This design was run with a modified .lib file in place of the original IHP SG13G2 PDK's. Gate delays, capacitances and power were changed (see the excerpt below), so these are not the results of the original IHP SG13G2. The PDK's .lef, .gds and wire RC files are unchanged.

<file path="config.mk">
export PLATFORM = ihp-sg13g2
export DESIGN_NAME = ro_meas_ctrl
export DESIGN_NICKNAME = d
export VERILOG_FILES = /design/src/rtl/ro_sensor_pkg.sv /design/src/rtl/ro_rd_streamer.sv /design/src/rtl/ro_meas_ctrl.sv
export SDC_FILE = /design/constraint.sdc
export NUM_CORES = 1
export LEC_CHECK = 0
export BUFFER_PORTS_ARGS = -buffer_cell sg13g2_buf_2
export CAP_MARGIN = 20
export CORE_MARGIN = 20
export CORE_UTILIZATION = 50
export DETAILED_ROUTE_END_ITERATION = 12
export LIB_FILES = /design/modified/sg13g2_stdcell_typ_1p20V_25C.lib
export PLACE_DENSITY = 0.89
export SLEW_MARGIN = 5
export SYNTH_ARGS = -nofsm -noshare
export SYNTH_HDL_FRONTEND = slang
export SYNTH_SLANG_ARGS = --single-unit
</file>
<file path="constraint.sdc">
create_clock -name clk_origin -period 1.4 [get_ports clk_origin]
set_input_delay 0.21 -clock clk_origin [delete_from_list [all_inputs] [get_ports clk_origin]]
set_output_delay 0.21 -clock clk_origin [all_outputs]
set_load 0.1 [all_outputs]
</file>
<file path="src/rtl/ro_sensor_pkg.sv">
// Shared types and constants for the RO frequency sensor measurement path.
package ro_sensor_pkg;

   localparam int ADDR_W_DEF = 13;
   localparam int DATA_W_DEF = 32;
   localparam int SETTLE_W   = 16;

   // Controller states. RD_ISSUE/RD_LATCH/RD_HOLD are the per-word readout
   // substates owned by the read streamer.
   typedef enum logic [2:0] {
      IDLE     = 3'd0,
      CLEAR    = 3'd1,
      SETTLE   = 3'd2,
      MEASURE  = 3'd3,
      RD_ISSUE = 3'd4,
      RD_LATCH = 3'd5,
      RD_HOLD  = 3'd6,
      DONE     = 3'd7
   } ro_ctrl_state_t;

endpackage

</file>
<file path="src/rtl/ro_rd_streamer.sv">
// Readout engine: walks RAM port B from address 0 to num-1 and presents each
// word on a valid/ready port. Three cycles minimum per word (issue, latch, hold).
//
// Handshake: rd_valid rises with rd_data already stable and both stay unchanged
// until a cycle with rd_valid & rd_ready; that cycle transfers the word and
// rd_valid is low on the following cycle. rd_valid never depends on rd_ready.
module ro_rd_streamer
   import ro_sensor_pkg::*;
#(
   parameter int ADDR_W = ADDR_W_DEF,
   parameter int DATA_W = DATA_W_DEF
) (
   input  logic                 clk_origin,
   input  logic                 rst,
   input  logic                 clr,
   input  logic                 go,
   input  logic [ADDR_W:0]      num,
   input  logic [DATA_W-1:0]    ram_rdata,
   input  logic                 rd_ready,
   output logic                 ram_re,
   output logic [ADDR_W-1:0]    ram_raddr,
   output logic                 rd_valid,
   output logic [DATA_W-1:0]    rd_data,
   output logic                 fin,
   output ro_ctrl_state_t       rd_state
);

   logic [ADDR_W:0] last_idx;

   assign last_idx = num - 1'b1;

   // Per-word read sequence; clr drops every enable at once and returns to idle.
   always_ff @(posedge clk_origin or negedge rst) begin
      if (!rst) begin
         rd_state  <= IDLE;
         ram_re    <= 1'b0;
         ram_raddr <= '0;
         rd_valid  <= 1'b0;
         rd_data   <= '0;
         fin       <= 1'b0;
      end else if (clr) begin
         rd_state <= IDLE;
         ram_re   <= 1'b0;
         rd_valid <= 1'b0;
         fin      <= 1'b0;
      end else begin
         fin    <= 1'b0;
         ram_re <= 1'b0;
         case (rd_state)
            IDLE: begin
               if (go) begin
                  rd_state  <= RD_ISSUE;
                  ram_re    <= 1'b1;
                  ram_raddr <= '0;
               end
            end
            RD_ISSUE: rd_state <= RD_LATCH;
            RD_LATCH: begin
               rd_data  <= ram_rdata;
               rd_valid <= 1'b1;
               rd_state <= RD_HOLD;
            end
            RD_HOLD: begin
               if (rd_ready) begin
                  rd_valid <= 1'b0;
                  if ({1'b0, ram_raddr} == last_idx) begin
                     fin      <= 1'b1;
                     rd_state <= IDLE;
                  end else begin
                     ram_raddr <= ram_raddr + 1'b1;
                     ram_re    <= 1'b1;
                     rd_state  <= RD_ISSUE;
                  end
               end
            end
            default: rd_state <= IDLE;
         endcase
      end
   end

endmodule

</file>
<file path="src/rtl/ro_meas_ctrl.sv">
// Measurement sequencer: optional RAM clear, settle window, capture of N
// samples into consecutive addresses, then readout through ro_rd_streamer.
module ro_meas_ctrl
   import ro_sensor_pkg::*;
#(
   parameter int ADDR_W   = ADDR_W_DEF,
   parameter int DATA_W   = DATA_W_DEF,
   parameter bit CLEAR_EN = 1'b1
) (
   input  logic                 clk_origin,
   input  logic                 rst,
   input  logic                 start,
   input  logic                 abort,
   input  logic [ADDR_W:0]      cfg_num_samples,
   input  logic [SETTLE_W-1:0]  cfg_settle_cycles,
   input  logic                 sample_valid,
   input  logic [DATA_W-1:0]    sample_data,
   output logic                 inst_valid,
   output logic                 ram_we,
   output logic [ADDR_W-1:0]    ram_waddr,
   output logic [DATA_W-1:0]    ram_wdata,
   output logic                 ram_re,
   output logic [ADDR_W-1:0]    ram_raddr,
   input  logic [DATA_W-1:0]    ram_rdata,
   output logic                 rd_valid,
   output logic [DATA_W-1:0]    rd_data,
   input  logic                 rd_ready,
   output logic                 busy,
   output logic                 done,
   output logic                 aborted,
   output logic                 cfg_err,
   output logic [ADDR_W:0]      sample_count,
   output ro_ctrl_state_t       state_dbg
);

   localparam logic [ADDR_W:0]   DEPTH_V  = {1'b1, {ADDR_W{1'b0}}};
   localparam logic [ADDR_W-1:0] LAST_ADR = {ADDR_W{1'b1}};

   ro_ctrl_state_t        state;
   ro_ctrl_state_t        rd_state;
   logic [ADDR_W:0]       num_lat;
   logic [SETTLE_W-1:0]   settle_cnt;
   logic [ADDR_W-1:0]     wr_ptr;
   logic                  rd_go;
   logic                  rd_fin;
   logic                  cfg_bad;

   assign cfg_bad = (cfg_num_samples == '0) || (cfg_num_samples > DEPTH_V);

   // While reading out, the streamer's substate is the more useful view.
   assign state_dbg = (state == RD_ISSUE && rd_state != IDLE) ? rd_state : state;

   // Campaign FSM; abort outside IDLE overrides everything else.
   always_ff @(posedge clk_origin or negedge rst) begin
      if (!rst) begin
         state        <= IDLE;
         num_lat      <= '0;
         settle_cnt   <= '0;
         wr_ptr       <= '0;
         rd_go        <= 1'b0;
         inst_valid   <= 1'b0;
         ram_we       <= 1'b0;
         ram_waddr    <= '0;
         ram_wdata    <= '0;
         busy         <= 1'b0;
         done         <= 1'b0;
         aborted      <= 1'b0;
         cfg_err      <= 1'b0;
         sample_count <= '0;
      end else begin
         done    <= 1'b0;
         aborted <= 1'b0;
         cfg_err <= 1'b0;
         rd_go   <= 1'b0;
         ram_we  <= 1'b0;
         if (abort && state != IDLE) begin
            state      <= IDLE;
            busy       <= 1'b0;
            aborted    <= 1'b1;
            inst_valid <= 1'b0;
         end else begin
            case (state)
               IDLE: begin
                  if (start && !abort) begin
                     if (cfg_bad) begin
                        cfg_err <= 1'b1;
                     end else begin
                        num_lat      <= cfg_num_samples;
                        settle_cnt   <= cfg_settle_cycles;
                        sample_count <= '0;
                        wr_ptr       <= '0;
                        busy         <= 1'b1;
                        if (CLEAR_EN) begin
                           state     <= CLEAR;
                           ram_we    <= 1'b1;
                           ram_waddr <= '0;
                           ram_wdata <= '0;
                        end else begin
                           inst_valid <= 1'b1;
                           state      <= (cfg_settle_cycles == '0) ? MEASURE : SETTLE;
                        end
                     end
                  end
               end
               CLEAR: begin
                  if (ram_waddr == LAST_ADR) begin
                     inst_valid <= 1'b1;
                     state      <= (settle_cnt == '0) ? MEASURE : SETTLE;
                  end else begin
                     ram_we    <= 1'b1;
                     ram_waddr <= ram_waddr + 1'b1;
                  end
               end
               SETTLE: begin
                  if (settle_cnt == SETTLE_W'(1)) begin
                     state <= MEASURE;
                  end else begin
                     settle_cnt <= settle_cnt - 1'b1;
                  end
               end
               MEASURE: begin
                  if (sample_valid) begin
                     ram_we       <= 1'b1;
                     ram_waddr    <= wr_ptr;
                     ram_wdata    <= sample_data;
                     wr_ptr       <= wr_ptr + 1'b1;
                     sample_count <= sample_count + 1'b1;
                     if ((sample_count + 1'b1) == num_lat) begin
                        inst_valid <= 1'b0;
                        rd_go      <= 1'b1;
                        state      <= RD_ISSUE;
                     end
                  end
               end
               RD_ISSUE: begin
                  if (rd_fin) begin
                     done  <= 1'b1;
                     state <= DONE;
                  end
               end
               DONE: begin
                  state <= IDLE;
                  busy  <= 1'b0;
               end
               default: begin
                  state <= IDLE;
                  busy  <= 1'b0;
               end
            endcase
         end
      end
   end

   ro_rd_streamer #(
      .ADDR_W (ADDR_W),
      .DATA_W (DATA_W)
   ) u_rd_streamer (
      .clk_origin (clk_origin),
      .rst        (rst),
      .clr        (abort),
      .go         (rd_go),
      .num        (num_lat),
      .ram_rdata  (ram_rdata),
      .rd_ready   (rd_ready),
      .ram_re     (ram_re),
      .ram_raddr  (ram_raddr),
      .rd_valid   (rd_valid),
      .rd_data    (rd_data),
      .fin        (rd_fin),
      .rd_state   (rd_state)
   );

endmodule

</file>
<file path="ihp-sg13g2_excerpts/config.mk">
# Excerpt of ihp-sg13g2/config.mk
# A value set with ?= is a default, which the design's own settings replace.
export DONT_USE_CELLS += \
sg13g2_lgcp_1 \
sg13g2_sighold \
sg13g2_slgcp_1 \
sg13g2_dfrbp_2
export CORE_MARGIN ?= 17.5
export PLACE_DENSITY ?= 0.65
export MIN_ROUTING_LAYER    ?= Metal2
export MAX_ROUTING_LAYER    ?= Metal5
</file>
<file path="ihp-sg13g2_excerpts/tech.lef">
# Excerpt of ihp-sg13g2/lef/sg13g2_tech.lef
LAYER Metal1
  TYPE ROUTING ;
  DIRECTION HORIZONTAL ;
  PITCH 0.42 ;
  WIDTH 0.16 ;
END Metal1
LAYER Metal2
  TYPE ROUTING ;
  DIRECTION VERTICAL ;
  PITCH 0.48 ;
  WIDTH 0.20 ;
END Metal2
LAYER Metal3
  TYPE ROUTING ;
  DIRECTION HORIZONTAL ;
  PITCH 0.42 ;
  WIDTH 0.20 ;
END Metal3
LAYER Metal4
  TYPE ROUTING ;
  DIRECTION VERTICAL ;
  PITCH 0.48 ;
  WIDTH 0.20 ;
END Metal4
LAYER Metal5
  TYPE ROUTING ;
  DIRECTION HORIZONTAL ;
  PITCH 0.42 ;
  WIDTH 0.20 ;
END Metal5
# Excerpt of ihp-sg13g2/lef/sg13g2_stdcell.lef
SITE CoreSite
  CLASS CORE ;
  SIZE 0.48 BY 3.78 ;
END CoreSite
</file>
<file path="ihp-sg13g2_excerpts/setRC.tcl">
# Excerpt of ihp-sg13g2/setRC.tcl
# kohm/um and pF/um, for estimates until the routed wires are extracted.
set_layer_rc -layer Metal2 -resistance 2.53519E-03 -capacitance 1.69121E-04
set_layer_rc -layer Metal3 -resistance 1.54329E-03 -capacitance 1.82832E-04
set_layer_rc -layer Metal4 -resistance 6.31424E-04 -capacitance 1.66454E-04
set_layer_rc -layer Metal5 -resistance 6.84051E-04 -capacitance 8.57431E-05
set_wire_rc -signal -resistance 2.07259E-03 -capacitance 1.73072E-04
set_wire_rc -clock -resistance 2.48603E-03 -capacitance 1.44812E-04
</file>
<file path="ihp-sg13g2_excerpts/modified/cells.lib">
/* Modified .lib (not the original IHP SG13G2 values) */
/* Excerpt of the modified library that the flow read. Cells: for some kinds of gate, the type with
   the most instances after synthesis of the first run. It also covers part of the worst setup path
   after layout of the first run. Some of that path's arcs have their delay table, with only the
   index points near the path's slews and loads. Of an arc's conditions, only those that set its
   delay on the path are kept. The other tables are samples, cut to their first index points.
   Everything else is left out. */
/* /design/modified/sg13g2_stdcell_typ_1p20V_25C.lib (modified) */
library (sg13g2_stdcell_typ_1p20V_25C) {
  delay_model : table_lookup;
  capacitive_load_unit (1,pf);
  leakage_power_unit : "1pW";
  time_unit : "1ns";
  voltage_unit : "1V";
  nom_voltage : 1.2;
  power_lut_template (POWER_7x7ds1) {
    variable_1 : input_transition_time;
    variable_2 : total_output_net_capacitance;
  }
  lu_table_template (TIMING_DELAY_7x7ds1) {
    variable_1 : input_net_transition;
    variable_2 : total_output_net_capacitance;
  }
  power_lut_template (passive_POWER_7x1ds1) {
    variable_1 : input_transition_time;
  }
  cell (sg13g2_a21oi_1) {
    area : 9.072;
    cell_leakage_power : 52.6594;
    pin (Y) {
      direction : "output";
      function : "!((A1*A2)+B1)";
      max_capacitance : 0.3;
    }
    pin (A1) {
      direction : "input";
      capacitance : 0.0030742;
      rise_capacitance : 0.00304564;
      fall_capacitance : 0.00310276;
    }
    pin (A2) {
      direction : "input";
      capacitance : 0.00311048;
      rise_capacitance : 0.00315774;
      fall_capacitance : 0.00306322;
    }
    pin (B1) {
      direction : "input";
      capacitance : 0.00293586;
      rise_capacitance : 0.00300778;
      fall_capacitance : 0.00286395;
    }
  }
  cell (sg13g2_a22oi_1) {
    area : 10.8486;
    pin (Y) {
      direction : "output";
      function : "!((A1*A2)+(B1*B2))";
      max_capacitance : 0.3;
      timing () {
        related_pin : "B1";
        timing_sense : negative_unate;
        timing_type : combinational;
        when : "(A1 * !A2)";
        cell_rise (TIMING_DELAY_7x7ds1) {
          index_1 ("0.0186, 0.0966, 0.174");
          index_2 ("0.001, 0.0234");
          values ( \
            "0.0638537, 0.211999", \
            "0.0981048, 0.252254", \
            "0.121467, 0.29079" \
          );
        }
      }
    }
    pin (A1) {
      direction : "input";
      capacitance : 0.00316568;
      rise_capacitance : 0.00314218;
      fall_capacitance : 0.00318918;
    }
    pin (A2) {
      direction : "input";
      capacitance : 0.0031576;
      rise_capacitance : 0.00321;
      fall_capacitance : 0.00310522;
    }
    pin (B1) {
      direction : "input";
      capacitance : 0.00309863;
      rise_capacitance : 0.00323855;
      fall_capacitance : 0.00295871;
    }
    pin (B2) {
      direction : "input";
      capacitance : 0.0030757;
      rise_capacitance : 0.00314037;
      fall_capacitance : 0.00301104;
    }
  }
  cell (sg13g2_and2_1) {
    area : 9.072;
    cell_leakage_power : 85.3182;
    pin (X) {
      direction : "output";
      function : "(A*B)";
      max_capacitance : 0.3;
    }
    pin (A) {
      direction : "input";
      capacitance : 0.00256799;
      rise_capacitance : 0.00256981;
      fall_capacitance : 0.00256615;
    }
    pin (B) {
      direction : "input";
      capacitance : 0.00256148;
      rise_capacitance : 0.00261539;
      fall_capacitance : 0.00250757;
    }
  }
  cell (sg13g2_and2_2) {
    area : 10.8864;
    pin (X) {
      direction : "output";
      function : "(A*B)";
      max_capacitance : 0.6;
      timing () {
        related_pin : "B";
        timing_sense : positive_unate;
        timing_type : combinational;
        cell_fall (TIMING_DELAY_7x7ds1) {
          index_1 ("0.0186, 0.0966, 0.174");
          index_2 ("0.001, 0.0468");
          values ( \
            "0.0692822, 0.129429", \
            "0.106156, 0.16711", \
            "0.132273, 0.195117" \
          );
        }
      }
    }
    pin (A) {
      direction : "input";
      capacitance : 0.00256403;
      rise_capacitance : 0.00256807;
      fall_capacitance : 0.00255998;
    }
    pin (B) {
      direction : "input";
      capacitance : 0.00257875;
      rise_capacitance : 0.00263752;
      fall_capacitance : 0.00251998;
    }
  }
  cell (sg13g2_buf_1) {
    area : 7.2576;
    cell_leakage_power : 75.0156;
    pin (X) {
      direction : "output";
      function : "A";
      max_capacitance : 0.3;
      timing () {
        related_pin : "A";
        timing_sense : positive_unate;
        timing_type : combinational;
        cell_fall (TIMING_DELAY_7x7ds1) {
          index_1 ("0.0186, 0.0966");
          index_2 ("0.001, 0.0234");
          values ( \
            "0.0389967, 0.0798393", \
            "0.0632562, 0.105181" \
          );
        }
      }
    }
    pin (A) {
      direction : "input";
      capacitance : 0.00233129;
      rise_capacitance : 0.00236151;
      fall_capacitance : 0.00230107;
    }
  }
  cell (sg13g2_dfrbpq_1) {
    area : 48.9888;
    cell_leakage_power : 255.258;
    pin (Q) {
      direction : "output";
      function : "IQ";
      max_capacitance : 0.3;
    }
    pin (CLK) {
      direction : "input";
      capacitance : 0.00296356;
      rise_capacitance : 0.0031772;
      fall_capacitance : 0.0027143;
      internal_power () {
        rise_power (passive_POWER_7x1ds1) {
          index_1 ("0.0186, 0.0966");
          values ( \
            "0.0109363, 0.0105539" \
          );
        }
      }
    }
    pin (D) {
      direction : "input";
      capacitance : 0.00151899;
      rise_capacitance : 0.0015082;
      fall_capacitance : 0.0015298;
    }
    pin (RESET_B) {
      direction : "input";
      capacitance : 0.00544273;
      rise_capacitance : 0.00545335;
      fall_capacitance : 0.00543387;
    }
    ff (IQ,IQN) {
      clear : "RESET_B'";
      clocked_on : "CLK";
      next_state : "D";
    }
  }
  cell (sg13g2_dfrbpq_2) {
    area : 50.8032;
    pin (Q) {
      direction : "output";
      function : "IQ";
      max_capacitance : 0.6;
      timing () {
        related_pin : "CLK";
        timing_sense : non_unate;
        timing_type : rising_edge;
        cell_fall (TIMING_DELAY_7x7ds1) {
          index_1 ("0.0186, 0.0966, 0.174");
          index_2 ("0.001, 0.0468, 0.078");
          values ( \
            "0.133437, 0.183335, 0.211382", \
            "0.163498, 0.213339, 0.241417", \
            "0.18375, 0.233587, 0.261668" \
          );
        }
      }
    }
    pin (CLK) {
      direction : "input";
      capacitance : 0.00297359;
      rise_capacitance : 0.0031876;
      fall_capacitance : 0.00272391;
    }
    pin (D) {
      direction : "input";
      capacitance : 0.00152291;
      rise_capacitance : 0.00151226;
      fall_capacitance : 0.00153357;
    }
    pin (RESET_B) {
      direction : "input";
      capacitance : 0.00548987;
      rise_capacitance : 0.00550096;
      fall_capacitance : 0.00548064;
    }
    ff (IQ,IQN) {
      clear : "RESET_B'";
      clocked_on : "CLK";
      next_state : "D";
    }
  }
  cell (sg13g2_inv_1) {
    area : 5.4432;
    cell_leakage_power : 28.3514;
    pin (Y) {
      direction : "output";
      function : "!(A)";
      max_capacitance : 0.3;
      timing () {
        related_pin : "A";
        timing_sense : negative_unate;
        timing_type : combinational;
        cell_rise (TIMING_DELAY_7x7ds1) {
          index_1 ("0.0186, 0.0966, 0.174");
          index_2 ("0.001, 0.0234");
          values ( \
            "0.0152179, 0.0628237", \
            "0.0294767, 0.0942605", \
            "0.0365999, 0.119162" \
          );
        }
      }
    }
    pin (A) {
      direction : "input";
      capacitance : 0.00283878;
      rise_capacitance : 0.00289001;
      fall_capacitance : 0.00278755;
    }
  }
  cell (sg13g2_mux2_1) {
    area : 18.144;
    cell_leakage_power : 115.779;
    pin (X) {
      direction : "output";
      function : "(!S*A0)+(S*A1)";
      max_capacitance : 0.3;
      timing () {
        related_pin : "A1";
        timing_sense : positive_unate;
        timing_type : combinational;
        cell_rise (TIMING_DELAY_7x7ds1) {
          index_1 ("0.0186, 0.0966");
          index_2 ("0.001, 0.0234");
          values ( \
            "0.0880329, 0.175147", \
            "0.127187, 0.216248" \
          );
        }
      }
      internal_power () {
        related_pin : "S";
        rise_power (POWER_7x7ds1) {
          index_1 ("0.0186, 0.0966");
          index_2 ("0.001, 0.0234");
          values ( \
            "0.00698911, 0.00728217", \
            "0.00691878, 0.00719698" \
          );
        }
      }
    }
    pin (A0) {
      direction : "input";
      capacitance : 0.00205761;
      rise_capacitance : 0.00208903;
      fall_capacitance : 0.00202618;
    }
    pin (A1) {
      direction : "input";
      capacitance : 0.00213461;
      rise_capacitance : 0.00216591;
      fall_capacitance : 0.00210332;
    }
    pin (S) {
      direction : "input";
      capacitance : 0.00373723;
      rise_capacitance : 0.00377148;
      fall_capacitance : 0.00370298;
    }
  }
  cell (sg13g2_nand2_1) {
    area : 7.2576;
    cell_leakage_power : 57.6844;
    pin (Y) {
      direction : "output";
      function : "!(A*B)";
      max_capacitance : 0.3;
    }
    pin (A) {
      direction : "input";
      capacitance : 0.00213559;
      rise_capacitance : 0.00216645;
      fall_capacitance : 0.00210472;
    }
    pin (B) {
      direction : "input";
      capacitance : 0.00220381;
      rise_capacitance : 0.00229106;
      fall_capacitance : 0.00211655;
    }
  }
  cell (sg13g2_nand4_1) {
    area : 10.8864;
    pin (Y) {
      direction : "output";
      function : "!(A*B*C*D)";
      max_capacitance : 0.3;
      timing () {
        related_pin : "C";
        timing_sense : negative_unate;
        timing_type : combinational;
        cell_fall (TIMING_DELAY_7x7ds1) {
          index_1 ("0.0186, 0.0966, 0.174");
          index_2 ("0.001, 0.0234");
          values ( \
            "0.0609761, 0.197978", \
            "0.0807268, 0.221069", \
            "0.0945275, 0.241141" \
          );
        }
      }
    }
    pin (A) {
      direction : "input";
      capacitance : 0.00212456;
      rise_capacitance : 0.00214783;
      fall_capacitance : 0.00210129;
    }
    pin (B) {
      direction : "input";
      capacitance : 0.00222765;
      rise_capacitance : 0.00229917;
      fall_capacitance : 0.00215613;
    }
    pin (C) {
      direction : "input";
      capacitance : 0.00224151;
      rise_capacitance : 0.00232243;
      fall_capacitance : 0.00216059;
    }
    pin (D) {
      direction : "input";
      capacitance : 0.00221951;
      rise_capacitance : 0.00230974;
      fall_capacitance : 0.00212929;
    }
  }
  cell (sg13g2_nor2_1) {
    area : 7.2576;
    cell_leakage_power : 56.388;
    pin (Y) {
      direction : "output";
      function : "!(A+B)";
      max_capacitance : 0.3;
    }
    pin (A) {
      direction : "input";
      capacitance : 0.00258458;
      rise_capacitance : 0.00256035;
      fall_capacitance : 0.0026088;
    }
    pin (B) {
      direction : "input";
      capacitance : 0.0024812;
      rise_capacitance : 0.00254385;
      fall_capacitance : 0.00241854;
    }
  }
  cell (sg13g2_nor4_2) {
    area : 21.7728;
    pin (Y) {
      direction : "output";
      function : "!(A+B+C+D)";
      max_capacitance : 0.6;
      timing () {
        related_pin : "A";
        timing_sense : negative_unate;
        timing_type : combinational;
        cell_rise (TIMING_DELAY_7x7ds1) {
          index_1 ("0.0186, 0.0966");
          index_2 ("0.001, 0.0468, 0.078");
          values ( \
            "0.151237, 0.525115, 0.775872", \
            "0.185858, 0.560483, 0.81214" \
          );
        }
      }
    }
    pin (A) {
      direction : "input";
      capacitance : 0.00489505;
      rise_capacitance : 0.0048385;
      fall_capacitance : 0.00495159;
    }
    pin (B) {
      direction : "input";
      capacitance : 0.00485959;
      rise_capacitance : 0.00484484;
      fall_capacitance : 0.00487432;
    }
    pin (C) {
      direction : "input";
      capacitance : 0.00482125;
      rise_capacitance : 0.00484513;
      fall_capacitance : 0.00479737;
    }
    pin (D) {
      direction : "input";
      capacitance : 0.00470387;
      rise_capacitance : 0.00486088;
      fall_capacitance : 0.00454687;
    }
  }
  cell (sg13g2_o21ai_1) {
    area : 9.072;
    cell_leakage_power : 74.7176;
    pin (Y) {
      direction : "output";
      function : "!((A1+A2)*B1)";
      max_capacitance : 0.3;
      timing () {
        related_pin : "B1";
        timing_sense : negative_unate;
        timing_type : combinational;
        when : "(!A1 * A2)";
        cell_fall (TIMING_DELAY_7x7ds1) {
          index_1 ("0.0966, 0.174, 0.3294");
          index_2 ("0.001, 0.0234");
          values ( \
            "0.0431077, 0.13852", \
            "0.0523795, 0.166873", \
            "0.0642419, 0.210593" \
          );
        }
      }
      internal_power () {
        related_pin : "B1";
        rise_power (POWER_7x7ds1) {
          index_1 ("0.0186, 0.0966, 0.174");
          index_2 ("0.001, 0.0234, 0.039");
          values ( \
            "0.00110473, 0.00143974, 0.00143476", \
            "0.00100468, 0.00128577, 0.00131119", \
            "0.00110141, 0.00119141, 0.00128036" \
          );
        }
      }
    }
    pin (A1) {
      direction : "input";
      capacitance : 0.00354013;
      rise_capacitance : 0.00363739;
      fall_capacitance : 0.00344287;
    }
    pin (A2) {
      direction : "input";
      capacitance : 0.00350763;
      rise_capacitance : 0.00370392;
      fall_capacitance : 0.00331134;
    }
    pin (B1) {
      direction : "input";
      capacitance : 0.00337011;
      rise_capacitance : 0.0034646;
      fall_capacitance : 0.00327562;
    }
  }
  cell (sg13g2_or2_1) {
    area : 9.072;
    cell_leakage_power : 81.5754;
    pin (X) {
      direction : "output";
      function : "(A+B)";
      max_capacitance : 0.3;
      timing () {
        related_pin : "A";
        timing_sense : positive_unate;
        timing_type : combinational;
        cell_rise (TIMING_DELAY_7x7ds1) {
          index_1 ("0.0186, 0.0966, 0.174");
          index_2 ("0.001, 0.0234, 0.039");
          values ( \
            "0.049039, 0.106437, 0.144223", \
            "0.0813714, 0.139224, 0.177057", \
            "0.102222, 0.160832, 0.198629" \
          );
        }
      }
    }
    pin (A) {
      direction : "input";
      capacitance : 0.00232062;
      rise_capacitance : 0.00231174;
      fall_capacitance : 0.0023295;
    }
    pin (B) {
      direction : "input";
      capacitance : 0.00215929;
      rise_capacitance : 0.00220802;
      fall_capacitance : 0.00211055;
    }
  }
  cell (sg13g2_xnor2_1) {
    area : 14.5152;
    cell_leakage_power : 130.494;
    pin (Y) {
      direction : "output";
      function : "!(A^B)";
      max_capacitance : 0.3;
      timing () {
        related_pin : "A";
        timing_sense : non_unate;
        timing_type : combinational;
        cell_rise (TIMING_DELAY_7x7ds1) {
          index_1 ("0.0186, 0.0966, 0.174");
          index_2 ("0.001, 0.0234, 0.039");
          values ( \
            "0.0516763, 0.177094, 0.26253", \
            "0.0778409, 0.207654, 0.293435", \
            "0.0940948, 0.234049, 0.320571" \
          );
        }
      }
    }
    pin (A) {
      direction : "input";
      capacitance : 0.00584666;
      rise_capacitance : 0.00588118;
      fall_capacitance : 0.00581214;
    }
    pin (B) {
      direction : "input";
      capacitance : 0.00529184;
      rise_capacitance : 0.00531399;
      fall_capacitance : 0.00526969;
    }
  }
}
</file>
(results with the modified .lib)
# After elaboration in Yosys (flattened, before gate mapping)
# Index checks and enable logic that the tools add are counted.
dict set report classes {
  addsub 6
  n_lt_le_gt_ge 1
  n_eq_ne 29
  n_mux 78
  bitwise_logic 3
  reduce_logical 29
}
# operator n
set op_table {}
lappend op_table {{$mux 13} 8}
lappend op_table {{$mux 32} 3}
lappend op_table {{$pmux 32 s2} 1}
lappend op_table {{$pmux 13 s2} 2}
lappend op_table {{$mux 16} 3}
lappend op_table {{$mux 14} 3}
lappend op_table {{$add 13x1->13 const B} 3}
lappend op_table {{$mux 3} 13}
lappend op_table {{$pmux 13 s3} 1}
lappend op_table {{$mux 1} 35}
lappend op_table {{$pmux 16 s2} 1}
lappend op_table {{$pmux 14 s2} 1}
lappend op_table {{$ne 3x3->1 const B} 8}
lappend op_table {{$eq 16x1->1 const B} 1}
lappend op_table {{$logic_not 16->1} 1}
lappend op_table {{$ne 2x2->1 const B} 8}
lappend op_table {{$sub 16x1->16 const B} 1}
lappend op_table {{$pmux 3 s5} 1}
lappend op_table {{$reduce_and 5->1} 3}
lappend op_table {{$reduce_bool 3->1} 5}
lappend op_table {{$add 14x1->14 const B} 1}
lappend op_table {{$eq 13x14->1} 1}
lappend op_table {{$eq 14x14->1} 1}
lappend op_table {{$gt 14x14->1 const B} 1}
lappend op_table {{23 further kinds} 40}
dict set report word_totals {
  register_bits 163
  in_bits 100
  output_inout_bits 115
  word_cells 166
}

# Logic depth before layout (Yosys ltp)
# Gate-level depths: netlist of the first run.
dict set report depth {
  depth_word 6
  ltp_mapped 13
  ltp_nobuf 8
}

# By module
# Synthesis of the first run repeated with hierarchy kept, for this count alone.
dict set report hier_totals {
  hier_cells 959
  area_unflattened_um2 16335.8
}
# module instances cells_each area_per_inst_um2 seq_area_each_um2
set modules_own_cells {}
lappend modules_own_cells {ro_meas_ctrl 1 688 11357.5 5486.7}
lappend modules_own_cells {ro_rd_streamer 1 271 4978.3 2498.4}

# Least setup slack after synthesis of the first run
# OpenSTA, ideal clock, no wires.
dict set report synth_path {
  kind {register to register}
  start {reg sample_count[6]}
  end {reg state[2]}
  setup_ns 0.101
  arrival_time_ns 1.573
  required_time_ns 1.299
  slack_ns -0.274
  stages_incl_launch_ff 11
  path_buffers 2
  period_less_slack_ns 1.674
  cell_sequence {dfrbpq_1 -> buf_1 -> nand4_1 -> nor3_2 -> and3_1 -> xnor2_1 -> nor4_2 -> nand3b_1 -> buf_2 -> or3_1 -> a21oi_1}
}
dict set report synth_via {
  elab_chain_len 4
}
# item line_no
set synth_rtl {}
lappend synth_rtl {{start, declared} ro_meas_ctrl.sv:32} ;# output logic [ADDR_W:0] sample_count,
lappend synth_rtl {{start signal, assigned} ro_meas_ctrl.sv:127} ;# sample_count <= sample_count + 1'b1;
lappend synth_rtl {{$add 14x1->14} ro_meas_ctrl.sv:128} ;# if ((sample_count + 1'b1) == num_lat) begin
lappend synth_rtl {{$eq 14x14->1} ro_meas_ctrl.sv:128}
lappend synth_rtl {{$ne 3x3->1 (no line)} --}
lappend synth_rtl {{$reduce_and 7->1 (no line)} --}
lappend synth_rtl {{end signal, assigned} ro_meas_ctrl.sv:100} ;# state <= (cfg_settle_cycles == '0) ? MEASURE : SETTLE;
lappend synth_rtl {{end signal, assigned} ro_meas_ctrl.sv:108} ;# state <= (settle_cnt == '0) ? MEASURE : SETTLE;
lappend synth_rtl {{end, declared} ro_meas_ctrl.sv:39} ;# ro_ctrl_state_t state;
# Every way passes these cells.
# A chain may end at the register's enable or synchronous reset.

# Worst setup path in the final report of the first run
dict set report layout_path {
  start {reg num_lat[0]}
  end {reg u_rd_streamer.ram_raddr[4]}
}
dict set report layout_via {
  elab_chain_len 4
}
# item line_no
set layout_rtl {}
lappend layout_rtl {{start, declared} ro_meas_ctrl.sv:41} ;# logic [ADDR_W:0] num_lat;
lappend layout_rtl {{start signal, assigned} ro_meas_ctrl.sv:88} ;# num_lat <= cfg_num_samples;
lappend layout_rtl {{$sub 14x1->14} ro_rd_streamer.sv:30} ;# assign last_idx = num - 1'b1;
lappend layout_rtl {{$eq 13x14->1} ro_rd_streamer.sv:66} ;# if ({1'b0, ram_raddr} == last_idx) begin
lappend layout_rtl {{$ne 2x2->1 (no line)} --}
lappend layout_rtl {{$reduce_and 5->1 (no line)} --}
lappend layout_rtl {{end signal, assigned} ro_rd_streamer.sv:70} ;# ram_raddr <= ram_raddr + 1'b1;
lappend layout_rtl {{end, declared} ro_rd_streamer.sv:21} ;# output logic [ADDR_W-1:0] ram_raddr,
# Every way passes these cells.

# Use of the excerpt's cells after synthesis of the first run
# lib_cell n area_um2
set synth_cells_by_type {}
lappend synth_cells_by_type {dfrbpq_1 163 7985.2}
lappend synth_cells_by_type {o21ai_1 131 1188.4}
lappend synth_cells_by_type {inv_1 74 402.8}
lappend synth_cells_by_type {nand2_1 68 493.5}
lappend synth_cells_by_type {buf_1 63 457.2}
lappend synth_cells_by_type {nor2_1 61 442.7}
lappend synth_cells_by_type {a21oi_1 52 471.7}
lappend synth_cells_by_type {mux2_1 47 852.8}
lappend synth_cells_by_type {a22oi_1 30 325.5}
lappend synth_cells_by_type {nand4_1 21 228.6}
lappend synth_cells_by_type {xnor2_1 20 290.3}
lappend synth_cells_by_type {and2_1 20 181.4}
lappend synth_cells_by_type {nor4_2 7 152.4}
lappend synth_cells_by_type {or2_1 7 63.5}
lappend synth_cells_by_type {and2_2 1 10.9}
lappend synth_cells_by_type {{types not in the excerpt (21)} 220 2464.0}
lappend synth_cells_by_type {{all cells} 985 16010.9}

# Worst setup path after layout of the first run, arc by arc
# With extracted wires. A load is pins plus wire; the timer also models wire resistance, so a delay can differ from the table's value at that load.
dict set report layout_launch {
  kind {register to register}
  launch_clk_at_ns 0.2645
}
# lib_cell pins edge_in_out input_wire_delay_ns input_slew_ns load_cap_pF cell_delay_ns
set layout_arcs {}
lappend layout_arcs {dfrbpq_2 {CLK to Q} {rise to fall} 0.0000 0.0206 0.0129 0.1472}
lappend layout_arcs {buf_8 {A to X} {fall to fall} 0.0001 0.0264 0.0160 0.0533}
lappend layout_arcs {nor4_2 {A to Y} {fall to rise} 0.0002 0.0160 0.0080 0.2076}
lappend layout_arcs {buf_2 {A to X} {rise to rise} 0.0001 0.1737 0.0173 0.1061}
lappend layout_arcs {and3_1 {A to X} {rise to rise} 0.0001 0.0372 0.0078 0.1121}
lappend layout_arcs {mux2_1 {A1 to X} {rise to rise} 0.0000 0.0456 0.0089 0.1324}
lappend layout_arcs {a21o_1 {A2 to X} {rise to rise} 0.0001 0.0624 0.0055 0.1316}
lappend layout_arcs {nand4_1 {C to Y} {rise to fall} 0.0000 0.0439 0.0096 0.1205}
lappend layout_arcs {buf_2 {A to X} {fall to fall} 0.0001 0.1123 0.0106 0.0854}
lappend layout_arcs {and2_2 {B to X} {fall to fall} 0.0001 0.0234 0.0259 0.1040}
lappend layout_arcs {buf_1 {A to X} {fall to fall} 0.0005 0.0502 0.0038 0.0540}
lappend layout_arcs {a22oi_1 {B1 to Y} {fall to rise} 0.0000 0.0170 0.0072 0.1044}
lappend layout_arcs {o21ai_1 {B1 to Y} {rise to fall} 0.0001 0.1085 0.0029 0.0530}
dict set report layout_capture {
  arrival_time_ns 1.6776
  required_time_ns 1.5638
  slack_ns -0.1137
}

(results with the modified .lib)
==> impl_metrics.toml, run 1 <==
[sta]
final.min_clock_period_ps = 1510
slew_headroom = 0.855
final-setup-viol-count = 29
final-hold-violation-count = 0
finClkSkew_ps = 7.17
rsz_0062_raised_after_global_routing = "true"
maxSlewViolCount = 0
worstMarginPinSlew_ps = 365
fmax_mhz = 661
final_critical_path_setup_slack_ps = -114
final.period_utilization = 1.08
number_of_max_fanout_violations_in_the_final_report = 1

[pwr]
power.net_switching_uw = 4110
pwr-share-clk = 0.341
irDropWorstVdd_uv = 23600
switching_share = 0.250
internal_power_uw = 12300
leakagePower_uw = 0.475
power.density_cell_area_mw_per_mm2 = 808
sequentialPowerShare = 0.459
finalPower_uw = 16400
fraction_of_power_consumed_by_combinational_cells = 0.200

[yosys]
syn_inst = 985
synth_largest_type_area_fraction = 0.499
synthFlopType = "dfrbpq_1"
synth_warnings = 1
synth_seq_area_share = 0.499
netlist.top_cell.by_area = "dfrbpq_1"
synth.ff_latch_count = 163
postSynthAreaPerCell_sq_um = 16.3
synth_cell_types = 36
synth_fp_nets = 1085
total_standard_cell_area_after_synthesis_sq_mm = 0.0160
synth.top_cells.by_area = "dfrbpq_1, o21ai_1, mux2_1"

[die]
number_of_well_taps = 0
die_x_um = 219
initial_utilization = 0.516
fp_rows = 46
fp.dieH_um = 219
ioPinCount = 215
die_area_sq_mm = 0.0479
core_sq_mm = 0.0310

[finish]
final_layout_size_suffix_gt1_frac = 0.264
top_library_cells_by_usage_in_the_layout_fill_and_taps_aside = "buf_2, buf_1, dfrbpq_1, o21ai_1, inv_1"
antenna_cells = 0
most_frequent_standard_cell_in_the_layout_excluding_fill_and_tap_cells = "buf_2"
layout.filler_cells = 1483
final_layout_net_count = 1453
syn2layout_area_growth_pct = 27.2
layoutNonFillerInstCount = 1357

[route]
initialDrtViolationCount = 485
via_count = 8552
final_antenna_violating_net_count = 0
drc = 0
post_drt_wl_per_cell_um = 28.3
routed_wl_mm = 38.5
detail_route.vias_per_cell = 6.30
metal4_wirelength_mm = 2.19
first_pass_iters = 5
routed_length_on_metal3_mm = 15.9
route.layer.metal2.wl_mm = 20.3

[worst_setup_path]
worst_ep_required_time_ps = 1560
kind_of_capture_point_of_the_worst_setup_path = "register"
critical_path_arrival_ps = 1680
criticalPathCategory = "register to register"
setup.worst_path.start_class = "register"
path_max_fanout = 6

[placed_design]
buffer_ports.inserted = 214
dp_hpwl_mm = 29.3
post-place-cells = 1281
worst_setup_slack_before_clock_tree_synthesis_ps = -178
finalWeightedCongestion = 0.602

[global_routing]
antenna_violations_before_repair = 0
grt_max_degree = 17
global_route.usage.total = 0.102
first_global_vias = 8156
grt_pass1_wl_mm = 57.5
grt_overflow_total = 0

[clock_network]
clock_tree.buffer_depth = 3
clock_sinks = 163
worstSkewPairLatency_ps = 270
clk_root_buffer_cell = "buf_8"
cts_h_tree_depth = 5
numCtsBuffers = 49
cts.clk_slew.worst_paths_ps = 20
tritoncts_clock_tree = "built"

[worst_hold_path]
hold_path_class = "input pin to register"

[status]
status = "finished, violations left"
violations = "max-fanout violations, negative setup slack"

[job]
max_cap_violations = 0
final cells by class:
class | count | area [sq um] | area share
clock inverters | 3 | 16.3 | 0.000802
repair buffers | 406 | 3460 | 0.170
inverters | 74 | 408 | 0.0200
clock buffers | 52 | 1530 | 0.0749
multi-input cells | 659 | 6920 | 0.340
flip-flops and latches | 163 | 8040 | 0.395
final timing paths:
check,startpoint,to,cells past startpoint,slack (ps)
worst max-delay path,num_lat[0],u_rd_streamer.ram_raddr[4],12,-110
worst min-delay path,sample_data[26],ram_wdata[26],3,80
worst max register to register,num_lat[0],u_rd_streamer.ram_raddr[4],12,-110
worst min register to register,ram_wdata[16],ram_wdata[16],2,220
max in group asynchronous,rst,ram_wdata[7],3,860
min in group asynchronous,rst,u_rd_streamer.rd_data[30],2,270
worst max-delay path, cell delays in order, from the launching register on:
cell	delay (ps)
dfrbpq_2	150
buf_8	50
nor4_2	210
buf_2	110
and3_1	110
mux2_1	130
a21o_1	130
nand4_1	120
buf_2	90
and2_2	100
buf_1	50
a22oi_1	100
o21ai_1	50
cell families (layout without fill, tap and decap cells):
family	after synthesis	after routing	share of synthesized area
xor gates and xnor gates	33	33	0.0299
DFF	163	163	0.499
and+or+nand+nor	350	350	0.202
muxes	49	49	0.0558
buffers and inverters	163	535	0.0774
AOI/OAI and AO/OA	227	227	0.136
per-layer routing:
layer | global-route usage | part of all wire | up-vias
Metal1 | - | - | 4253
Metal2 | 0.268 | 0.53 | 3918
Metal3 | 0.151 | 0.41 | 377
Metal4 | 0.00433 | 0.057 | 4
Metal5 | 0 | 0.00052 | -
flip-flops by register name, summed over array words and instances (netlist names), 3 cells and up:
name / flops
ram_wdata: 32
u_rd_streamer.rd_data: 32
settle_cnt: 16
num_lat: 14
sample_count: 14
ram_waddr: 13
u_rd_streamer.ram_raddr: 13
wr_ptr: 13
state: 3
u_rd_streamer.rd_state: 3
synth_stat cells (21+ instances only):
cell type,count
nand4_1,21
nand2_1,68
dfrbpq_1,163
a22oi_1,30
buf_1,63
inv_1,74
nand3_1,60
a21oi_1,52
nor3_1,22
nor2_1,61
o21ai_1,131
mux2_1,47
what timing repair did:
item	in CTS	in global routing
endpoints found under the setup margin	16	31
gates resized for setup	11	24
setup buffers	7	14
pin swaps	8	22
hold buffers	0	0
power groups by stage:
stage	clock network [uW]	logic [uW]	registers, uW
2_1_floorplan	0	1500	8250
3_3_place_gp	0	3050	7510
3_5_place_dp	0	3130	7540
4_1_cts	5650	3190	7520
5_1_grt	5880	3500	7590
6_report	5610	3290	7540
metrics by stage:
| stage | area (sq um) | utilization | hold slack (ps) | TNS [ps] |
|---|---|---|---|---|
| finish | 20400 | 0.656 | 75.1 | -1300 |
| floorplan | 16100 | - | 204 | -194 |
| CTS | 20100 | 0.648 | 49.9 | -17.8 |
| global route | 20400 | 0.656 | 33.6 | -3740 |
| detailed placement | 18500 | 0.595 | 219 | -9190 |
| global placement | 18500 | 0.595 | 214 | -3670 |
(Power assumes the default switching activity.)
==> run 2: changes to the inputs <==
--- a/config.mk
+++ b/config.mk
@@ -7,11 +7,13 @@
 export LEC_CHECK = 0
 export BUFFER_PORTS_ARGS = -buffer_cell sg13g2_buf_2
 export CAP_MARGIN = 20
+export CELL_PAD_IN_SITES_DETAIL_PLACEMENT = 1
+export CELL_PAD_IN_SITES_GLOBAL_PLACEMENT = 1
 export CORE_MARGIN = 20
-export CORE_UTILIZATION = 50
+export CORE_UTILIZATION = 47
 export DETAILED_ROUTE_END_ITERATION = 12
 export LIB_FILES = /design/modified/sg13g2_stdcell_typ_1p20V_25C.lib
-export PLACE_DENSITY = 0.89
+export PLACE_DENSITY = 0.95
 export SLEW_MARGIN = 5
 export SYNTH_ARGS = -nofsm -noshare
 export SYNTH_HDL_FRONTEND = slang
==> constraint.sdc (replaced) <==
create_clock -name clk_origin -period 1.94 [get_ports clk_origin]
set_input_delay 0.291 -clock clk_origin [delete_from_list [all_inputs] [get_ports clk_origin]]
set_output_delay 0.291 -clock clk_origin [all_outputs]
set_load 0.1 [all_outputs]
(results with the modified .lib)
==> impl_metrics.toml, run 2 (synthesized netlist as in run 1, its figures left out) <==
[status]
status = "finished, violations left"
violations = "max-fanout violations"

[placed_design]
worst_setup_slack_before_clock_tree_synthesis_ps = 178
dp_hpwl_mm = 32.3
post-place-cells = 1209
finalWeightedCongestion = 0.571
buffer_ports.inserted = 214

[clock_network]
post_cts_resize_count = 0
numCtsBuffers = 49
worstSkewPairLatency_ps = 270
hold_buf_count_cts = 0
postCtsSetupRepairBufs = 0
clk_root_buffer_cell = "buf_8"
cts_h_tree_depth = 5
clock_sinks = 163
cts.clk_slew.worst_paths_ps = 20
tritoncts_clock_tree = "built"
clock_tree.buffer_depth = 3

[worst_setup_path]
r2r_setup_slack_ps = 200
kind_of_capture_point_of_the_worst_setup_path = "register"
worst_ep_required_time_ps = 2100
criticalPathCategory = "register to register"
critical_path_arrival_ps = 1900
path_max_fanout = 7
setup.worst_path.start_class = "register"

[route]
routed_wl_mm = 42.3
via_count = 8460
post_drt_wl_per_cell_um = 33.5
detail_route.vias_per_cell = 6.71
final_antenna_violating_net_count = 0
drc = 0
first_pass_iters = 5
initialDrtViolationCount = 506

[global_routing]
global_route.usage.total = 0.110
antenna_violations_before_repair = 0
grt_overflow_total = 0
first_global_vias = 8597
grt_pass1_wl_mm = 64.9
grt_max_degree = 17

[job]
max_cap_violations = 0

[finish]
layout_top_registers = "ram_wdata (32), u_rd_streamer.rd_data (32), settle_cnt (16)"
final_layout_size_suffix_gt1_frac = 0.224
most_frequent_standard_cell_in_the_layout_excluding_fill_and_tap_cells = "buf_2"
top_library_cells_by_usage_in_the_layout_fill_and_taps_aside = "buf_2, dfrbpq_1, o21ai_1, buf_1, inv_1"
antenna_cells = 0
layout.filler_cells = 2237
final_layout_net_count = 1360
syn2layout_area_growth_pct = 20.9
layoutNonFillerInstCount = 1261

[sta]
rsz_0062_raised_after_global_routing = "false"
final-setup-viol-count = 0
slew_headroom = 0.790
fin_hold_ws_ps = 162
worstMarginPinSlew_ps = 526
fmax_mhz = 575
final-hold-violation-count = 0
number_of_max_fanout_violations_in_the_final_report = 1
timing.setup.tns_ps = 0
final.period_utilization = 0.896
final.min_clock_period_ps = 1740
final_critical_path_setup_slack_ps = 201
finClkSkew_ps = 4.92
maxSlewViolCount = 0

[die]
ioPinCount = 215
fp_rows = 48
die_area_sq_mm = 0.0504
number_of_well_taps = 0
fp.dieH_um = 225
initial_utilization = 0.479
core_sq_mm = 0.0334
die_x_um = 225

[pwr]
leakagePower_uw = 0.501
irDropWorstVdd_uv = 7610
power.density_cell_area_mw_per_mm2 = 604

[worst_hold_path]
hold_path_class = "input pin to register"
-- run 2: critical path, cell delays in order (launching register included) --
cell      delay, ps
dfrbpq_1        220
and4_1          250
and3_1          220
xnor2_1         120
a22oi_1         120
nor4_2          220
nand3b_1        230
a22oi_1         150
a21oi_1          90
-- run 2: final timing paths --
check,from,to,depth (start not counted)
worst min-delay path,sample_data[10],ram_wdata[10],3
worst max-delay path,sample_count[2],state[1],8
worst max register to register,sample_count[2],state[1],8
max in group asynchronous,rst,u_rd_streamer.rd_data[19],4
worst min register to register,ram_wdata[31],ram_wdata[31],2
min in group asynchronous,rst,sample_count[12],2
-- run 2: per-layer routing --
layer,global-route usage,wire length [um]
Metal2,0.298,22900
Metal3,0.154,17000
Metal4,0.00623,2350
Metal5,0,16
-- run 2: metrics by stage --
stage | utilization | power, uW | cell area (sq um)
6_report | 0.579 | 11700 | 19400
3_3_place_gp | 0.533 | 7470 | 17800
4_1_cts | 0.579 | 11700 | 19400
2_1_floorplan | - | 7030 | 16000
5_1_grt | 0.579 | 12100 | 19400
3_5_place_dp | 0.533 | 7590 | 17800
-- run 2: final cells by class --
class,instances,area (sq um),area share
Sequential cell,163,7990,0.412
Timing Repair Buffer,313,2660,0.138
Multi-Input combinational cell,659,6790,0.351
Clock inverter,3,16.3,0.000843
Clock buffer,49,1500,0.0777
Inverter,74,403,0.0208
-- run 2: power by group --
group	internal, uW	switching, uW
sequential	5160	329
clock	2880	1210
combinational	688	1420
==> run 3: changes to the inputs <==
--- a/config.mk
+++ b/config.mk
@@ -5,12 +5,14 @@
 export SDC_FILE = /design/constraint.sdc
 export NUM_CORES = 1
 export LEC_CHECK = 0
+export ABC_AREA = 1
 export BUFFER_PORTS_ARGS = -buffer_cell sg13g2_buf_2
 export CAP_MARGIN = 20
 export CELL_PAD_IN_SITES_DETAIL_PLACEMENT = 1
 export CELL_PAD_IN_SITES_GLOBAL_PLACEMENT = 1
 export CORE_MARGIN = 20
 export CORE_UTILIZATION = 47
+export CTS_BUF_LIST = sg13g2_buf_8
 export DETAILED_ROUTE_END_ITERATION = 12
 export LIB_FILES = /design/modified/sg13g2_stdcell_typ_1p20V_25C.lib
 export PLACE_DENSITY = 0.95
(results with the modified .lib)
==> impl_metrics.toml, run 3 <==
[finish]
layout.filler_cells = 2415
top_library_cells_by_usage_in_the_layout_fill_and_taps_aside = "nand2_1, inv_1, buf_2, dfrbpq_1, o21ai_1"
antenna_cells = 0
most_frequent_standard_cell_in_the_layout_excluding_fill_and_tap_cells = "nand2_1"
final_layout_net_count = 1515
layoutNonFillerInstCount = 1416
layout_top_registers = "ram_wdata (32), u_rd_streamer.rd_data (32), settle_cnt (16)"
final_layout_size_suffix_gt1_frac = 0.237
syn2layout_area_growth_pct = 20.6

[clock_network]
tritoncts_clock_tree = "built"
post_cts_resize_count = 0
clk_root_buffer_cell = "buf_8"
postCtsSetupRepairBufs = 0
hold_buf_count_cts = 0
clock_sinks = 163
numCtsBuffers = 49
cts_h_tree_depth = 5
worstSkewPairLatency_ps = 220
clock_tree.buffer_depth = 3
cts.clk_slew.worst_paths_ps = 20

[worst_setup_path]
timing.critical_path.slowest_cell_delay_ps = 190
r2r_setup_slack_ps = 360
crit_start = "num_lat[0]"
cpMostUsedCell = "nand2_2"
cpMaxStageDelayCell = "dfrbpq_1"
timing.rr.start = "num_lat[0]"
kind_of_capture_point_of_the_worst_setup_path = "register"
critical_path_arrival_ps = 1700
r2r_cells = 25
worst_ep_required_time_ps = 2060
timing.rr.end = "u_rd_streamer.ram_raddr[3]"
setup.worst_path.start_class = "register"
criticalPathCategory = "register to register"
path_max_fanout = 8

[placed_design]
dp_hpwl_mm = 31.1
buffer_ports.inserted = 214
worst_setup_slack_before_clock_tree_synthesis_ps = 221
finalWeightedCongestion = 0.609
post-place-cells = 1364

[die]
number_of_well_taps = 0
fp_rows = 48
core_sq_mm = 0.0334
die_x_um = 224
ioPinCount = 215
die_area_sq_mm = 0.0503
fp.dieH_um = 224
initial_utilization = 0.478

[pwr]
sequentialPowerShare = 0.457
leakagePower_uw = 0.481
finalPower_uw = 12500
power.net_switching_uw = 3980
pwr-share-clk = 0.261
fraction_of_power_consumed_by_combinational_cells = 0.281
internal_power_uw = 8520
irDropWorstVdd_uv = 11500
switching_share = 0.318
power.density_cell_area_mw_per_mm2 = 650

[sta]
final-setup-viol-count = 0
worstMarginPinSlew_ps = 288
final_critical_path_setup_slack_ps = 356
fmax_mhz = 631
finClkSkew_ps = 6.76
rsz_0062_raised_after_global_routing = "false"
maxSlewViolCount = 0
final.period_utilization = 0.816
final.min_clock_period_ps = 1580
number_of_max_fanout_violations_in_the_final_report = 1
final-hold-violation-count = 0
timing.setup.tns_ps = 0
slew_headroom = 0.885

[job]
max_cap_violations = 0

[status]
violations = "max-fanout violations"
status = "finished, violations left"

[yosys]
synth_largest_type_area_fraction = 0.501
postSynthAreaPerCell_sq_um = 14.3
synth_seq_area_share = 0.501
synth.ff_latch_count = 163
synth_fp_nets = 1216
synthFlopType = "dfrbpq_1"
synth_warnings = 1
total_standard_cell_area_after_synthesis_sq_mm = 0.0160
yosysMostFrequentCell = "nand2_1"
synth_common_cells = "nand2_1, inv_1, dfrbpq_1, o21ai_1, nand3_1"
synth_cell_types = 24
netlist.top_cell.by_area = "dfrbpq_1"
syn_inst = 1116
synth.top_cells.by_area = "dfrbpq_1, nand2_1, o21ai_1"

[route]
routed_wl_mm = 39.5
final_antenna_violating_net_count = 0
via_count = 8189
post_drt_wl_per_cell_um = 27.9
initialDrtViolationCount = 377
first_pass_iters = 5
drc = 0
detail_route.vias_per_cell = 5.78

[global_routing]
grt_max_degree = 17
first_global_vias = 8485
antenna_violations_before_repair = 0
grt_overflow_total = 0
grt_pass1_wl_mm = 61.2
global_route.usage.total = 0.104

[worst_hold_path]
min_from = "sample_data[23]"
hold_path_end = "ram_wdata[23]"
hold_path_class = "input pin to register"
worst_hold_stages = 3
-- run 3: worst max-delay path by stage --
stage	to	cells past startpoint
2_1_floorplan	inst_valid	19
3_3_place_gp	settle_cnt[8]	17
3_5_place_dp	ram_wdata[26]	18
4_1_cts	u_rd_streamer.ram_raddr[3]	25
5_1_grt	u_rd_streamer.ram_raddr[3]	25
6_report	u_rd_streamer.ram_raddr[3]	25
-- run 3: kinds of logic after synthesis --
group	count (synthesis)	synth area share
AOI/OAI and AO/OA	161	0.0935
xor gates and xnor gates	16	0.0146
buffers and inverters	285	0.111
DFF	163	0.501
muxes	32	0.0364
and+or+nand+nor	459	0.244
-- run 3: layout make-up --
cell class,instances,area [sq um],share of cell area
sequential,163,7990,0.415
multi-input combinational,668,6200,0.322
timing repair buffer,292,2530,0.131
inverter,241,1350,0.0702
clock buffer,49,1160,0.0601
clock inverter,3,16.3,0.000849
-- run 3: power groups by stage --
stage	Combinational, uW	Clock, uW	Sequential (uW)
3_3_place_gp	3350	0	5730
3_5_place_dp	3470	0	5750
6_report	3520	3260	5720
4_1_cts	3530	3280	5730
2_1_floorplan	1590	0	6620
5_1_grt	3870	3440	5780
-- run 3: stage by stage --
stage,util,instance area [sq um],hold slack [ps]
3_5_place_dp,0.541,18100,214
3_3_place_gp,0.541,18100,208
2_1_floorplan,-,16000,189
4_1_cts,0.577,19200,193
6_report,0.577,19200,212
5_1_grt,0.577,19200,189
-- run 3: worst max-delay path: cells and delay by family (launching register included) --
family | cells | cell delay (ps)
simple gates | 15 | 930
flops | 1 | 190
buf+inv | 10 | 370
-- run 3: layer usage --
metal	track usage	vias to the layer above	wire, um
Metal1	-	4223	-
Metal2	0.285	3784	22900
Metal3	0.145	182	15500
Metal4	0.00200	0	1130
Metal5	0	-	0
